==> src/rtl/mem_port_arbiter_if.sv <==
// Bundle of the fetch port, data port and memory port signals seen by the arbiter.
// Valid/ready semantics on both CPU ports: a requester raises READ (or WRITE) with
// ADDRESS/WRITEDATA/FUNC3 stable and holds them while its BUSYWAIT is 1; the single
// cycle in which BUSYWAIT is 0 with the request still up is the acceptance cycle, and
// READDATA is valid in that cycle. Toward memory the arbiter holds M_READ/M_WRITE with
// stable address/data until it samples M_BUSYWAIT=0 after the first strobe cycle.
interface mem_port_arbiter_if;
    logic        I_READ;
    logic [31:0] I_ADDRESS;
    logic [31:0] I_READDATA;
    logic        I_BUSYWAIT;
    logic        D_READ;
    logic        D_WRITE;
    logic [2:0]  D_FUNC3;
    logic [31:0] D_ADDRESS;
    logic [31:0] D_WRITEDATA;
    logic [31:0] D_READDATA;
    logic        D_BUSYWAIT;
    logic        M_READ;
    logic        M_WRITE;
    logic [2:0]  M_FUNC3;
    logic [31:0] M_ADDRESS;
    logic [31:0] M_WRITEDATA;
    logic [31:0] M_READDATA;
    logic        M_BUSYWAIT;

    // Arbiter side.
    modport slave (
        input  I_READ, I_ADDRESS, D_READ, D_WRITE, D_FUNC3, D_ADDRESS, D_WRITEDATA,
               M_READDATA, M_BUSYWAIT,
        output I_READDATA, I_BUSYWAIT, D_READDATA, D_BUSYWAIT,
               M_READ, M_WRITE, M_FUNC3, M_ADDRESS, M_WRITEDATA
    );

    // CPU plus memory side.
    modport master (
        output I_READ, I_ADDRESS, D_READ, D_WRITE, D_FUNC3, D_ADDRESS, D_WRITEDATA,
               M_READDATA, M_BUSYWAIT,
        input  I_READDATA, I_BUSYWAIT, D_READDATA, D_BUSYWAIT,
               M_READ, M_WRITE, M_FUNC3, M_ADDRESS, M_WRITEDATA
    );
endinterface

==> src/rtl/mem_port_arbiter.sv <==
// mem_port_arbiter: shares one single-ported memory between the instruction-fetch
// port (I) and the data port (D). D has priority; a saturating counter of D grants
// taken while I waits forces an I grant once it reaches MAX_IWAIT.
module mem_port_arbiter #(
    parameter int MAX_IWAIT = 4,
    parameter int CW        = 3
) (
    input  logic              CLK,
    input  logic              RESET,
    mem_port_arbiter_if.slave bus,
    output logic [1:0]        dbg_state_o,
    output logic [CW-1:0]     dbg_cnt_o
);
    localparam logic [1:0] IDLE  = 2'd0;
    localparam logic [1:0] GRANT = 2'd1;
    localparam logic [1:0] DONE  = 2'd2;

    localparam logic [CW-1:0] MAX_CNT = CW'(MAX_IWAIT);

    logic [1:0]    state_q, state_d;
    logic          owner_q, owner_d;     // 0 = I, 1 = D
    logic          first_q, first_d;     // first GRANT cycle: memory busy not yet visible
    logic [CW-1:0] cnt_q, cnt_d;
    logic          m_read_q, m_read_d;
    logic          m_write_q, m_write_d;
    logic [2:0]    m_func3_q, m_func3_d;
    logic [31:0]   m_addr_q, m_addr_d;
    logic [31:0]   m_wdata_q, m_wdata_d;
    logic [31:0]   i_rdata_q, i_rdata_d;
    logic [31:0]   d_rdata_q, d_rdata_d;

    logic i_req;
    logic d_req;
    logic i_forced;

    assign i_req    = bus.I_READ;
    assign d_req    = bus.D_READ | bus.D_WRITE;
    assign i_forced = i_req && (cnt_q == MAX_CNT);

    // Next-state: arbitration in IDLE, completion tracking in GRANT, one-cycle DONE.
    always_comb begin
        state_d   = state_q;
        owner_d   = owner_q;
        first_d   = first_q;
        cnt_d     = cnt_q;
        m_read_d  = m_read_q;
        m_write_d = m_write_q;
        m_func3_d = m_func3_q;
        m_addr_d  = m_addr_q;
        m_wdata_d = m_wdata_q;
        i_rdata_d = i_rdata_q;
        d_rdata_d = d_rdata_q;
        case (state_q)
            IDLE: begin
                if (d_req && !i_forced) begin
                    state_d   = GRANT;
                    owner_d   = 1'b1;
                    first_d   = 1'b1;
                    m_addr_d  = bus.D_ADDRESS;
                    m_wdata_d = bus.D_WRITEDATA;
                    m_func3_d = bus.D_FUNC3;
                    // A combined read+write request is served as a store.
                    m_write_d = bus.D_WRITE;
                    m_read_d  = !bus.D_WRITE;
                    if (i_req && (cnt_q < MAX_CNT)) begin
                        cnt_d = cnt_q + CW'(1);
                    end
                end else if (i_req) begin
                    state_d   = GRANT;
                    owner_d   = 1'b0;
                    first_d   = 1'b1;
                    m_addr_d  = bus.I_ADDRESS;
                    m_wdata_d = 32'h0;
                    m_func3_d = 3'b010;
                    m_write_d = 1'b0;
                    m_read_d  = 1'b1;
                    cnt_d     = '0;
                end
            end
            GRANT: begin
                if (first_q) begin
                    first_d = 1'b0;
                end else if (!bus.M_BUSYWAIT) begin
                    state_d   = DONE;
                    m_read_d  = 1'b0;
                    m_write_d = 1'b0;
                    if (m_read_q) begin
                        if (owner_q) begin
                            d_rdata_d = bus.M_READDATA;
                        end else begin
                            i_rdata_d = bus.M_READDATA;
                        end
                    end
                end
            end
            DONE: begin
                state_d = IDLE;
            end
            default: begin
                state_d = IDLE;
            end
        endcase
    end

    // State and registered memory-side/read-data outputs; async reset drops strobes at once.
    always_ff @(posedge CLK or negedge RESET) begin
        if (!RESET) begin
            state_q   <= IDLE;
            owner_q   <= 1'b0;
            first_q   <= 1'b0;
            cnt_q     <= '0;
            m_read_q  <= 1'b0;
            m_write_q <= 1'b0;
            m_func3_q <= 3'b000;
            m_addr_q  <= 32'h0;
            m_wdata_q <= 32'h0;
            i_rdata_q <= 32'h0;
            d_rdata_q <= 32'h0;
        end else begin
            state_q   <= state_d;
            owner_q   <= owner_d;
            first_q   <= first_d;
            cnt_q     <= cnt_d;
            m_read_q  <= m_read_d;
            m_write_q <= m_write_d;
            m_func3_q <= m_func3_d;
            m_addr_q  <= m_addr_d;
            m_wdata_q <= m_wdata_d;
            i_rdata_q <= i_rdata_d;
            d_rdata_q <= d_rdata_d;
        end
    end

    // Stall each requester unless it is the owner in the DONE cycle.
    always_comb begin
        bus.I_BUSYWAIT = i_req & !((state_q == DONE) & !owner_q);
        bus.D_BUSYWAIT = d_req & !((state_q == DONE) & owner_q);
    end

    assign bus.I_READDATA  = i_rdata_q;
    assign bus.D_READDATA  = d_rdata_q;
    assign bus.M_READ      = m_read_q;
    assign bus.M_WRITE     = m_write_q;
    assign bus.M_FUNC3     = m_func3_q;
    assign bus.M_ADDRESS   = m_addr_q;
    assign bus.M_WRITEDATA = m_wdata_q;
    assign dbg_state_o     = state_q;
    assign dbg_cnt_o       = cnt_q;
endmodule

==> src/flat_wrapper.sv <==
// flat-port wrapper written by rule: the top's interface ports become plain ports
module mem_port_arbiter_flat 
#(
    parameter int MAX_IWAIT = 4,
    parameter int CW        = 3
)
  (CLK, RESET, dbg_state_o, dbg_cnt_o, bus_I_READ, bus_I_ADDRESS, bus_D_READ, bus_D_WRITE, bus_D_FUNC3, bus_D_ADDRESS, bus_D_WRITEDATA, bus_M_READDATA, bus_M_BUSYWAIT, bus_I_READDATA, bus_I_BUSYWAIT, bus_D_READDATA, bus_D_BUSYWAIT, bus_M_READ, bus_M_WRITE, bus_M_FUNC3, bus_M_ADDRESS, bus_M_WRITEDATA);
  mem_port_arbiter_if bus_i ();
  input  logic CLK;
  input  logic RESET;
  output logic [1:0] dbg_state_o;
  output logic [CW-1:0] dbg_cnt_o;
  input wire logic [$bits(bus_i.I_READ)-1:0] bus_I_READ;
  input wire logic [$bits(bus_i.I_ADDRESS)-1:0] bus_I_ADDRESS;
  input wire logic [$bits(bus_i.D_READ)-1:0] bus_D_READ;
  input wire logic [$bits(bus_i.D_WRITE)-1:0] bus_D_WRITE;
  input wire logic [$bits(bus_i.D_FUNC3)-1:0] bus_D_FUNC3;
  input wire logic [$bits(bus_i.D_ADDRESS)-1:0] bus_D_ADDRESS;
  input wire logic [$bits(bus_i.D_WRITEDATA)-1:0] bus_D_WRITEDATA;
  input wire logic [$bits(bus_i.M_READDATA)-1:0] bus_M_READDATA;
  input wire logic [$bits(bus_i.M_BUSYWAIT)-1:0] bus_M_BUSYWAIT;
  output wire logic [$bits(bus_i.I_READDATA)-1:0] bus_I_READDATA;
  output wire logic [$bits(bus_i.I_BUSYWAIT)-1:0] bus_I_BUSYWAIT;
  output wire logic [$bits(bus_i.D_READDATA)-1:0] bus_D_READDATA;
  output wire logic [$bits(bus_i.D_BUSYWAIT)-1:0] bus_D_BUSYWAIT;
  output wire logic [$bits(bus_i.M_READ)-1:0] bus_M_READ;
  output wire logic [$bits(bus_i.M_WRITE)-1:0] bus_M_WRITE;
  output wire logic [$bits(bus_i.M_FUNC3)-1:0] bus_M_FUNC3;
  output wire logic [$bits(bus_i.M_ADDRESS)-1:0] bus_M_ADDRESS;
  output wire logic [$bits(bus_i.M_WRITEDATA)-1:0] bus_M_WRITEDATA;
  assign bus_i.I_READ = bus_I_READ;
  assign bus_i.I_ADDRESS = bus_I_ADDRESS;
  assign bus_i.D_READ = bus_D_READ;
  assign bus_i.D_WRITE = bus_D_WRITE;
  assign bus_i.D_FUNC3 = bus_D_FUNC3;
  assign bus_i.D_ADDRESS = bus_D_ADDRESS;
  assign bus_i.D_WRITEDATA = bus_D_WRITEDATA;
  assign bus_i.M_READDATA = bus_M_READDATA;
  assign bus_i.M_BUSYWAIT = bus_M_BUSYWAIT;
  assign bus_I_READDATA = bus_i.I_READDATA;
  assign bus_I_BUSYWAIT = bus_i.I_BUSYWAIT;
  assign bus_D_READDATA = bus_i.D_READDATA;
  assign bus_D_BUSYWAIT = bus_i.D_BUSYWAIT;
  assign bus_M_READ = bus_i.M_READ;
  assign bus_M_WRITE = bus_i.M_WRITE;
  assign bus_M_FUNC3 = bus_i.M_FUNC3;
  assign bus_M_ADDRESS = bus_i.M_ADDRESS;
  assign bus_M_WRITEDATA = bus_i.M_WRITEDATA;
  mem_port_arbiter #(.MAX_IWAIT(MAX_IWAIT), .CW(CW)) u_core (.CLK(CLK), .RESET(RESET), .bus(bus_i), .dbg_state_o(dbg_state_o), .dbg_cnt_o(dbg_cnt_o));
endmodule
==> config.mk <==
export PLATFORM = ihp-sg13g2
export DESIGN_NAME = mem_port_arbiter_flat
export DESIGN_NICKNAME = d
export VERILOG_FILES = /design/src/rtl/mem_port_arbiter_if.sv /design/src/rtl/mem_port_arbiter.sv /design/src/flat_wrapper.sv
export SDC_FILE = /design/constraint.sdc
export NUM_CORES = 1
export LEC_CHECK = 0
export ABC_AREA = 1
export BUFFER_PORTS_ARGS = -buffer_cell sg13g2_buf_4
export CAP_MARGIN = 20
export CELL_PAD_IN_SITES_DETAIL_PLACEMENT = 1
export CELL_PAD_IN_SITES_GLOBAL_PLACEMENT = 1
export CORE_AREA = 18 18 203 206
export DETAILED_ROUTE_END_ITERATION = 10
export DIE_AREA = 0 0 221 224
export GPL_TIMING_DRIVEN = 0
export PLACE_DENSITY = 0.78
export SLEW_MARGIN = 5
export SYNTH_ARGS = -nofsm -noshare
export SYNTH_HDL_FRONTEND = slang
export SYNTH_SLANG_ARGS = --single-unit
==> constraint.sdc <==
create_clock -name CLK -period 0.8 [get_ports CLK]
set_clock_uncertainty 0.05 [all_clocks]
set_input_delay 0.16 -clock CLK [delete_from_list [all_inputs] [get_ports CLK]]
set_output_delay 0.16 -clock CLK [all_outputs]
set_load 0.1 [all_outputs]
==> results of run 1 <==
## cell families after synthesis
kind of cell / count (synthesis)
xor gates and xnor gates: 1
DFF: 140
AOI/OAI and AO/OA: 107
and+or+nand+nor: 290
buffers and inverters: 181
## metrics by stage
step / hold WS [ns] / cell area (sq um)
floorplan: 0.2070 / 11670
CTS: 0.0005094 / 26150
detailed placement: 0.2304 / 16130
global placement: 0.2291 / 15680
## timing repair
| item | 4_1_cts |
|---|---|
| hold buffers | 92 |
| gates resized for setup | 615 |
| setup buffers | 150 |
| setup endpoints to repair | 280 |
| pin swaps | 45 |
| endpoints found under the hold margin | 125 |
==> flow_summary.ini, run 1 <==
[outcome]
status = stopped before the end
haltStage = 5_1_grt
error = [ERROR DPL-0033] detailed placement checks failed during check placement.

[synthesis]
synth_top_cell_area_share_pct = 60.16
yosys-mux-area-fraction_pct = 0
syn_area_sq_um = 11400
synth-simple-area-share_pct = 19.89
synth_nets = 856
synth_xor_area_share_pct = 0.1273
synth_most_common_cell = nand2_1
synth.top_cells.by_count = nand2_1, dfrbpq_1, inv_1
yosysUniqueCellTypes = 22
syn_inst = 719
syn_avg_cell_area_sq_um = 15.86
synth_compound_area_share_pct = 8.563
yosys_warnings = 1
synth_area_leaders = dfrbpq_1, nand2_1, o21ai_1, inv_1, nand3_1
synth_seq_cells = 140
ys.flop_type = dfrbpq_1
yosys.area.top_type = dfrbpq_1
synth_comb_area_leader = simple AND/OR/NAND/NOR gates
yosysSeqAreaShare_pct = 60.16

[clocking]
cts_sinks = 140
clockRootBuffer = buf_8
cts_made_buffers = 49
cts_max_path_buffers = 3
htree_levels = 5

[placement]
hpwl_mm = 28.62
placed_cells = 1058
dp_slack_ns = -1.026
portBuffers = 276
gp_congestion = 0.5679

[global_routing]
grt_antenna_before_repair = 0
grt_start_max_net_pins = 17

[floorplan]
die_w_um = 221
core.rowCount = 49
die_h_um = 224
num_io_pins = 277
initial_core_util_pct = 33.39

[sta]
endpoint_type = sequential cell input
grt-worst-endpoint = u_core.bus.D_READDATA[19]$_DFFE_PN0P_/D
==> inputs of run 2 (changes only) <==
--- a/config.mk
+++ b/config.mk
@@ -8,13 +8,11 @@
 export ABC_AREA = 1
 export BUFFER_PORTS_ARGS = -buffer_cell sg13g2_buf_4
 export CAP_MARGIN = 20
-export CELL_PAD_IN_SITES_DETAIL_PLACEMENT = 1
-export CELL_PAD_IN_SITES_GLOBAL_PLACEMENT = 1
-export CORE_AREA = 18 18 203 206
+export CORE_AREA = 18 18 218 221
 export DETAILED_ROUTE_END_ITERATION = 10
-export DIE_AREA = 0 0 221 224
+export DIE_AREA = 0 0 236 239
 export GPL_TIMING_DRIVEN = 0
-export PLACE_DENSITY = 0.78
+export PLACE_DENSITY_LB_ADDON = 0.15
 export SLEW_MARGIN = 5
 export SYNTH_ARGS = -nofsm -noshare
 export SYNTH_HDL_FRONTEND = slang
==> constraint.sdc (replaced) <==
create_clock -name CLK -period 1.05 [get_ports CLK]
set_clock_uncertainty 0.05 [all_clocks]
set_input_delay 0.21 -clock CLK [delete_from_list [all_inputs] [get_ports CLK]]
set_output_delay 0.21 -clock CLK [all_outputs]
set_load 0.1 [all_outputs]
==> flow_summary.ini, run 2 <==
[outcome]
status = finished, violations left
violations = fanout limit, setup timing

[global_routing]
grt_overflow = 0
grt_start_max_net_pins = 17
first_global_vias = 6744
grt_antenna_before_repair = 0
grt_usage_pct = 7.934
grt_pass1_wl_mm = 50.26

[finish]
diodes = 0
layout-drive-gt1-share_pct = 39.24
final_cell_area_sq_um = 21870
layout_commonest_cell = buf_4
area_delta_synth_final_pct = 91.85
fill_cells = 2146
instances_no_fill = 1236
layout_common_cells = buf_4, nand2_1, inv_1
final_nets = 1363

[power_and_ir_drop]
leakagePower_nw = 1398
ir_drop_v = 0.03046
power.density_nw_per_um2 = 1698

[worst_setup_path]
crit_path_end_kind = register
rr_endpoint = u_core.bus.D_READDATA[26]
crit_type = reg2reg
crit_path_cell_trace = buf_1 -> buf_2 -> nor2b_2 -> nand3_1 -> buf_4 -> buf_16 -> buf_16 -> buf_16 -> o21ai_1
reg2reg_from = u_core.dbg_state_o[1]
worstPathBufferInverterCount = 6
required_ns = 1.24
cp.arrival_ns = 1.32
cp_max_fo = 8
reg2reg_slack_ns = -0.09
slowest_delay_ns = 0.20
cp_slowest_cell = dfrbpq_2
critPathLaunchType = register
r2r_cells = 9
path_delay_family = buffers and inverters
crit_path_frequent_cell = buf_16

[sta]
setup_viol = 96
min_period_over_period_pct = 108.2
timing.final.ws_setup_ns = -0.08661
maxSlewViolCount = 0
rsz0062_at_grt = true
setup_tns_ns = -5.256
max-slew-margin-rel_pct = 89.91
tightest_slew_ns = 0.2530
fin_crit_ns = 1.137
finalHoldViolCount = 0
drv_fanout = 1
max_freq_ghz = 0.8798

[hold_path]
hold_depth = 3
hold_path_end = u_core.dbg_state_o[0]
min_from = bus_M_BUSYWAIT
hold_class = in2reg

[placement]
hpwl_mm = 26.58
portBuffers = 276
dpl_cell_area_sq_um = 16040
gp_congestion = 0.5404
placed_cells = 1058

[floorplan]
taps = 0
die_w_um = 236
initial_core_util_pct = 28.50
die_h_um = 239
dieArea_sq_um = 56400
coreArea_sq_um = 40000
num_io_pins = 277
core.rowCount = 53

[drt]
detail_route.first_pass.iterations = 4
routed-wl-metal4_um = 231
drcViolationCount = 0
wl_metal2_mm = 18.33
routed_via_density = 5.086
ant_nets = 0
wl_metal3_mm = 16.52
wl_per_cell_um = 28.38
routed_wl_mm = 35.08
vias = 6286
drtIter0Drc = 250

[synthesis]
ys.flop_type = dfrbpq_1
syn_avg_cell_area_sq_um = 15.86
yosys.area.top_type = dfrbpq_1
synth_area_leaders = dfrbpq_1, nand2_1, o21ai_1, inv_1, nand3_1
synth_top_cell_area_share_pct = 60.16
syn_inst = 719
yosys_warnings = 1
synth.top_cells.by_count = nand2_1, dfrbpq_1, inv_1
yosysUniqueCellTypes = 22
synth_nets = 856
syn_area_sq_um = 11400
synth_seq_cells = 140
yosysSeqAreaShare_pct = 60.16
synth_most_common_cell = nand2_1

[clocking]
cts_made_buffers = 49
htree_levels = 5
clk_pin_slew_ns = 0.03
cts_sinks = 140
clockRootBuffer = buf_8
cts_tree = built
cts_max_path_buffers = 3
clk_latency_ns = 0.37

[job]
cap_violations = 0
==> run 2: cell counts after synthesis <==
No cell type changed its count.
==> run 2: tightest hold or removal path, stage by stage <==
cell and delay [ns]:
buf_4 0.07, o21ai_1 0.06, nand2_1 0.04
==> run 2: worst max path at each step <==
stage                          startpoint                    endpoint  slack [ns]  cells past startpoint
floorplan             u_core.dbg_cnt_o[0]  u_core.bus.M_WRITEDATA[10]       -0.06                      9
global placement                    RESET  u_core.bus.M_WRITEDATA[21]       -0.51                      1
detailed placement             bus_D_READ   u_core.bus.M_WRITEDATA[6]       -0.73                     11
CTS                 u_core.dbg_state_o[1]              bus_I_BUSYWAIT       -0.11                      4
global route        u_core.dbg_state_o[1]              bus_I_BUSYWAIT       -0.18                      4
finish              u_core.dbg_state_o[1]   u_core.bus.D_READDATA[26]       -0.09                      9
==> run 2: where the power goes <==
part           switching (W)  total, W  internal (W)
sequential           0.00111    0.0118        0.0107
clock                0.00199   0.00654       0.00455
combinational         0.0115    0.0188       0.00727
==> run 2: kinds of logic (layout without fill, tap and decap cells) <==
family | after synthesis | in the layout | share of synthesized area (%)
AND/OR/NAND/NOR | 290 | 290 | 19.89
flip-flops | 140 | 140 | 60.16
AO/OA/AOI/OAI | 107 | 107 | 8.563
buffers and inverters | 181 | 698 | 11.25
XOR/XNOR | 1 | 1 | 0.1273
==> run 2: per-stage QoR <==
| step | hold WS [ns] | total power (W) | worst slack (ns) | utilization, % |
|---|---|---|---|---|
| floorplan | 0.2539 | 0.02194 | -0.05759 | - |
| global placement | 0.2291 | 0.02641 | -0.5106 | 38.96 |
| detailed placement | 0.2337 | 0.02667 | -0.7274 | 40.10 |
| CTS | 0.007069 | 0.03465 | -0.1061 | 49.57 |
| global route | 0.01980 | 0.03845 | -0.1759 | 54.67 |
| finish | 0.03048 | 0.03714 | -0.08661 | 54.67 |
==> run 2: timing repair <==
action / in CTS / in global routing
hold buffers: 68 / 0
gates resized for setup: 128 / 176
endpoints found under the hold margin: 100 / 0
setup buffers: 27 / 36
setup endpoints to repair: 193 / 185
pin swaps: 12 / 51
==> run 2: layer usage <==
metal / up-vias / share of wire [%] / track usage, %
Metal1: 3349 / - / -
Metal2: 2893 / 52 / 18.35
Metal3: 44 / 47 / 13.75
Metal4: 0 / 0.66 / 0
Metal5: - / 0 / 0
==> run 2: layout make-up <==
type                    instances  area (sq um)  share of cell area (%)
plain buffers                  30         988.8                   4.521
clock buffers                  49          1504                   6.877
clock inverters                12         65.32                  0.2987
inverters                     142         811.0                   3.708
multi-input cells             398          3418                   15.63
flip-flops and latches        140          6869                   31.41
repair buffers                465          8214                   37.56
Power figures use the tool's default switching activity.
==> inputs of run 3 (changes only) <==
==> constraint.sdc (replaced) <==
create_clock -name CLK -period 1.1 [get_ports CLK]
set_clock_uncertainty 0.05 [all_clocks]
set_input_delay 0.22 -clock CLK [delete_from_list [all_inputs] [get_ports CLK]]
set_output_delay 0.22 -clock CLK [all_outputs]
set_load 0.1 [all_outputs]
==> flow_summary.ini, run 3 (synthesized netlist as in run 2, its figures left out) <==
[drt]
routed-wl-metal4_um = 215
vias = 6177
detail_route.first_pass.iterations = 4
drcViolationCount = 0
routed_via_density = 5.038
wl_per_cell_um = 27.96
routed_wl_mm = 34.29
wl_metal2_mm = 17.93
wl_metal3_mm = 16.14
drtIter0Drc = 247
ant_nets = 0

[clocking]
cts_max_path_buffers = 3
cts_sinks = 140
cts_tree = built
cts_made_buffers = 49
clk_pin_slew_ns = 0.03
clockRootBuffer = buf_8
clk_latency_ns = 0.36
htree_levels = 5

[finish]
instances_no_fill = 1226
layout_common_cells = buf_4, nand2_1, inv_1
area_delta_synth_final_pct = 80.53
final_cell_area_sq_um = 20580
final_nets = 1352
fin_util_pct = 51.45
diodes = 0
layout-drive-gt1-share_pct = 36.38
layout_commonest_cell = buf_4
fill_cells = 2227

[floorplan]
die_h_um = 239
die_w_um = 236
coreArea_sq_um = 40000
taps = 0
core.rowCount = 53
initial_core_util_pct = 28.50
num_io_pins = 277
dieArea_sq_um = 56400

[power_and_ir_drop]
switching_share_pct = 40.65
netSwitchingPower_w = 0.01350
leakagePower_nw = 1435
pwr-share-clk_pct = 18.9
seqPwrFrac_pct = 33.1
internal-power_w = 0.01971
ir_drop_v = 0.02656
comb_power_share_pct = 47.9
power.density_nw_per_um2 = 1614

[worst_setup_path]
worstPathBufferInverterCount = 2
crit_cells = 4
crit_type = reg2out
crit_path_cell_trace = inv_2 -> nor2_2 -> a21oi_2 -> buf_8
required_ns = 0.83
slowest_delay_ns = 0.20
r2r_cells = 10
crit_path_end_kind = output port
critPathLaunchType = register
cp_max_fo = 4
path_delay_family = flip-flops
cp_slowest_cell = dfrbpq_2
cp.arrival_ns = 0.87

[placement]
hpwl_mm = 26.44
gp_congestion = 0.5608
dpl_cell_area_sq_um = 15950
portBuffers = 276
placed_cells = 1058

[hold_path]
hold_class = in2reg
hold_depth = 3

[global_routing]
grt_start_max_net_pins = 17
grt_overflow = 0
first_global_vias = 6787
grt_pass1_wl_mm = 51.02
grt_usage_pct = 7.968
grt_antenna_before_repair = 0

[sta]
maxSlewViolCount = 0
finalHoldViolCount = 0
tightest_slew_ns = 0.2751
fin_crit_ns = 1.142
drv_fanout = 1
holdWs_ns = 0.04251
rsz0062_at_grt = true
min_period_over_period_pct = 103.8
setup_viol = 21
max-slew-margin-rel_pct = 89.03
timing.final.ws_setup_ns = -0.04224
max_freq_ghz = 0.8755

[outcome]
violations = fanout limit, setup timing
status = finished, violations left

[job]
cap_violations = 0
==> run 3: cell count changes in the layout (fill, tap and decap cells not counted), moves of 5 or more <==
cell / delta
nand2_2: -23
buf_1: +5
buf_16: -18
nand2_1: +23
buf_8: -49
buf_4: +53
==> run 3: what timing repair did <==
item,CTS,global route
hold endpoints to repair,99,1
gates resized for setup,90,105
hold buffers,67,1
setup buffers,30,17
pin swaps,7,35
setup endpoints to repair,146,140
cloned,0,0
==> run 3: layout make-up <==
type	instances	area (sq um)	share of cell area [%]
plain buffers	31	841.9	4.091
clock buffers	50	1511	7.344
clock inverters	12	65.32	0.3174
inverters	142	789.3	3.835
multi-input cells	398	3326	16.16
flip-flops and latches	140	6869	33.38
repair buffers	453	7178	34.88
==> run 3: metrics by stage <==
step	power [W]	worst slack, ns	TNS (ns)
detailed placement	0.02543	-0.8398	-84.82
global placement	0.02516	-0.4529	-61.66
CTS	0.03265	-0.07152	-0.5778
floorplan	0.02092	-0.01347	-0.3904
finish	0.03322	-0.04224	-0.2099
global route	0.03455	-0.1247	-6.409
==> run 3: path summary, 6_finish.rpt <==
kind | start | slack (ns) | to
worst max-delay path | u_core.dbg_state_o[1] | -0.04 | bus_D_BUSYWAIT
worst min-delay path | bus_M_BUSYWAIT | 0.04 | u_core.dbg_state_o[1]
worst max register to register | u_core.dbg_state_o[0] | -0.02 | u_core.bus.M_WRITEDATA[29]
worst min register to register | u_core.bus.I_READDATA[28] | 0.24 | u_core.bus.I_READDATA[28]
max in group asynchronous | RESET | 0.09 | u_core.bus.I_READDATA[17]
min in group asynchronous | RESET | 0.44 | u_core.bus.I_READDATA[3]
==> run 3: power groups by stage <==
stage	clock network (W)	registers, W	logic [W]
2_1_floorplan	0	0.0186	0.00236
3_3_place_gp	0	0.0110	0.0141
3_5_place_dp	0	0.0110	0.0144
4_1_cts	0.00641	0.0110	0.0152
5_1_grt	0.00668	0.0112	0.0167
6_report	0.00629	0.0110	0.0159
==> run 3: tightest hold or removal path, stage by stage <==
cell and delay, ns:
buf_4 0.07, nand3b_1 0.09, inv_1 0.03
==> run 3: layer usage <==
layer / up-vias / share of wire, % / track usage [%]
Metal3: 48 / 47 / 13.72
Metal5: - / 0 / 0
Metal4: 0 / 0.63 / 0
Metal2: 2798 / 52 / 18.55
Metal1: 3331 / - / -
==> inputs of run 4 (changes only) <==
--- a/config.mk
+++ b/config.mk
@@ -12,7 +12,9 @@
 export DETAILED_ROUTE_END_ITERATION = 10
 export DIE_AREA = 0 0 236 239
 export GPL_TIMING_DRIVEN = 0
+export MAX_ROUTING_LAYER = Metal4
 export PLACE_DENSITY_LB_ADDON = 0.15
+export SKIP_LAST_GASP = 1
 export SLEW_MARGIN = 5
 export SYNTH_ARGS = -nofsm -noshare
 export SYNTH_HDL_FRONTEND = slang
==> flow_summary.ini, run 4 (synthesized netlist as in run 2, its figures left out) <==
[worst_setup_path]
required_ns = 0.83
cp.arrival_ns = 0.87
critPathLaunch = u_core.dbg_state_o[1]
reg2reg_from = u_core.dbg_state_o[0]
critPathLaunchType = register
cp_max_fo = 4
crit_type = reg2out
crit_path_end_kind = output port

[drt]
drcViolationCount = 0
detail_route.first_pass.iterations = 4
wl_per_cell_um = 27.96
routed_via_density = 5.043
vias = 6193
routed_wl_mm = 34.33
ant_nets = 0
drtIter0Drc = 267

[sta]
tightest_slew_ns = 0.2677
setup_viol = 29
max_freq_ghz = 0.8760
drv_fanout = 1
maxSlewViolCount = 0
fin_crit_ns = 1.142
max-slew-margin-rel_pct = 89.32
finalHoldViolCount = 0
rsz0062_at_grt = true
setup_tns_ns = -0.3614
timing.final.ws_setup_ns = -0.04153
min_period_over_period_pct = 103.8

[finish]
area_delta_synth_final_pct = 80.44
diodes = 0
multiInputGateArea_sq_um = 3322
area.sequential_sq_um = 6869
final_nets = 1354
instances_no_fill = 1228
layout-drive-gt1-share_pct = 35.91
fill_cells = 2232
layout_commonest_cell = buf_4
layout_common_cells = buf_4, nand2_1, inv_1

[clocking]
cts_max_path_buffers = 3
cts_tree = built
clockRootBuffer = buf_8
cts_sinks = 140
clk_pin_slew_ns = 0.03
cts_made_buffers = 49
clk_latency_ns = 0.36
htree_levels = 5

[global_routing]
first_global_vias = 6838
grt_overflow = 0
grt_start_max_net_pins = 17
grt_antenna_before_repair = 0
grt_usage_pct = 10.95
grt_pass1_wl_mm = 51.01

[hold_path]
min_from = bus_M_BUSYWAIT
hold_class = in2reg

[floorplan]
die_w_um = 236
taps = 0
dieArea_sq_um = 56400
die_h_um = 239
coreArea_sq_um = 40000
core.rowCount = 53
num_io_pins = 277
initial_core_util_pct = 28.50

[placement]
portBuffers = 276
hpwl_mm = 26.44
placed_cells = 1058
gp_congestion = 0.7044

[outcome]
status = finished, violations left
violations = fanout limit, setup timing

[power_and_ir_drop]
power.density_nw_per_um2 = 1615
leakagePower_nw = 1435
ir_drop_v = 0.02599

[job]
cap_violations = 0
run 4: cell count changes in the layout (fill, tap and decap cells not counted), sizes merged:
cell | previous run | this run
buf | 466 | 468
run 4: cell type report:
type	count	share of cell area [%]
timing repair buffer	455	34.98
clock buffer	50	7.348
sequential	140	33.40
multi-input combinational	398	16.15
buffer	31	3.969
inverter	142	3.837
clock inverter	12	0.3175
run 4: worst paths after layout:
| path | endpoint | cells after the start | slack, ns |
|---|---|---|---|
| min reg2reg | u_core.bus.D_READDATA[15] | 2 | 0.24 |
| max reg2reg | u_core.bus.M_WRITEDATA[29] | 10 | -0.03 |
| min in group asynchronous | u_core.bus.I_READDATA[3] | 3 | 0.44 |
| min | u_core.dbg_state_o[0] | 3 | 0.04 |
| max | bus_D_BUSYWAIT | 4 | -0.04 |
| max in group asynchronous | u_core.bus.D_READDATA[17] | 5 | 0.10 |
run 4: metal layers:
layer / vias to the layer above / share of wire, % / routed length [um] / track usage [%]
Metal1: 3330 / - / - / -
Metal2: 2821 / 52 / 17810 / 18.50
Metal3: 42 / 47 / 16220 / 13.69
Metal4: 0 / 0.89 / 307 / 0
Metal5: - / 0 / 0 / -
run 4: worst max-delay path, stage by stage (launching register included):
cell and delay (ns):
dfrbpq_2 0.20, inv_2 0.03, nor2_2 0.07, a21oi_2 0.08
buf_8 0.12
run 4: what timing repair did:
item,in CTS,in global routing
pin swaps,7,39
gates resized for setup,83,103
hold buffers,67,1
setup buffers,30,19
endpoints found under the hold margin,99,1
endpoints found under the setup margin,146,142
run 4: through the flow:
stage	total power [W]	worst slack (ns)	hold WS, ns	utilization [%]	cell area (sq um)
2_1_floorplan	0.02092	-0.01347	0.2539	-	11490
3_3_place_gp	0.02516	-0.4529	0.2313	38.73	15490
3_5_place_dp	0.02543	-0.8398	0.2349	39.87	15950
4_1_cts	0.03255	-0.07152	0.01363	48.49	19400
5_1_grt	0.03456	-0.1265	0.02456	51.42	20570
6_report	0.03322	-0.04153	0.04102	51.42	20570
run 4: where the power goes:
| part | internal, W | total, W | switching, W |
|---|---|---|---|
| sequential | 0.0102 | 0.0110 | 0.000830 |
| clock | 0.00435 | 0.00629 | 0.00193 |
| combinational | 0.00519 | 0.0159 | 0.0107 |
| total | 0.0197 | 0.0332 | 0.0135 |
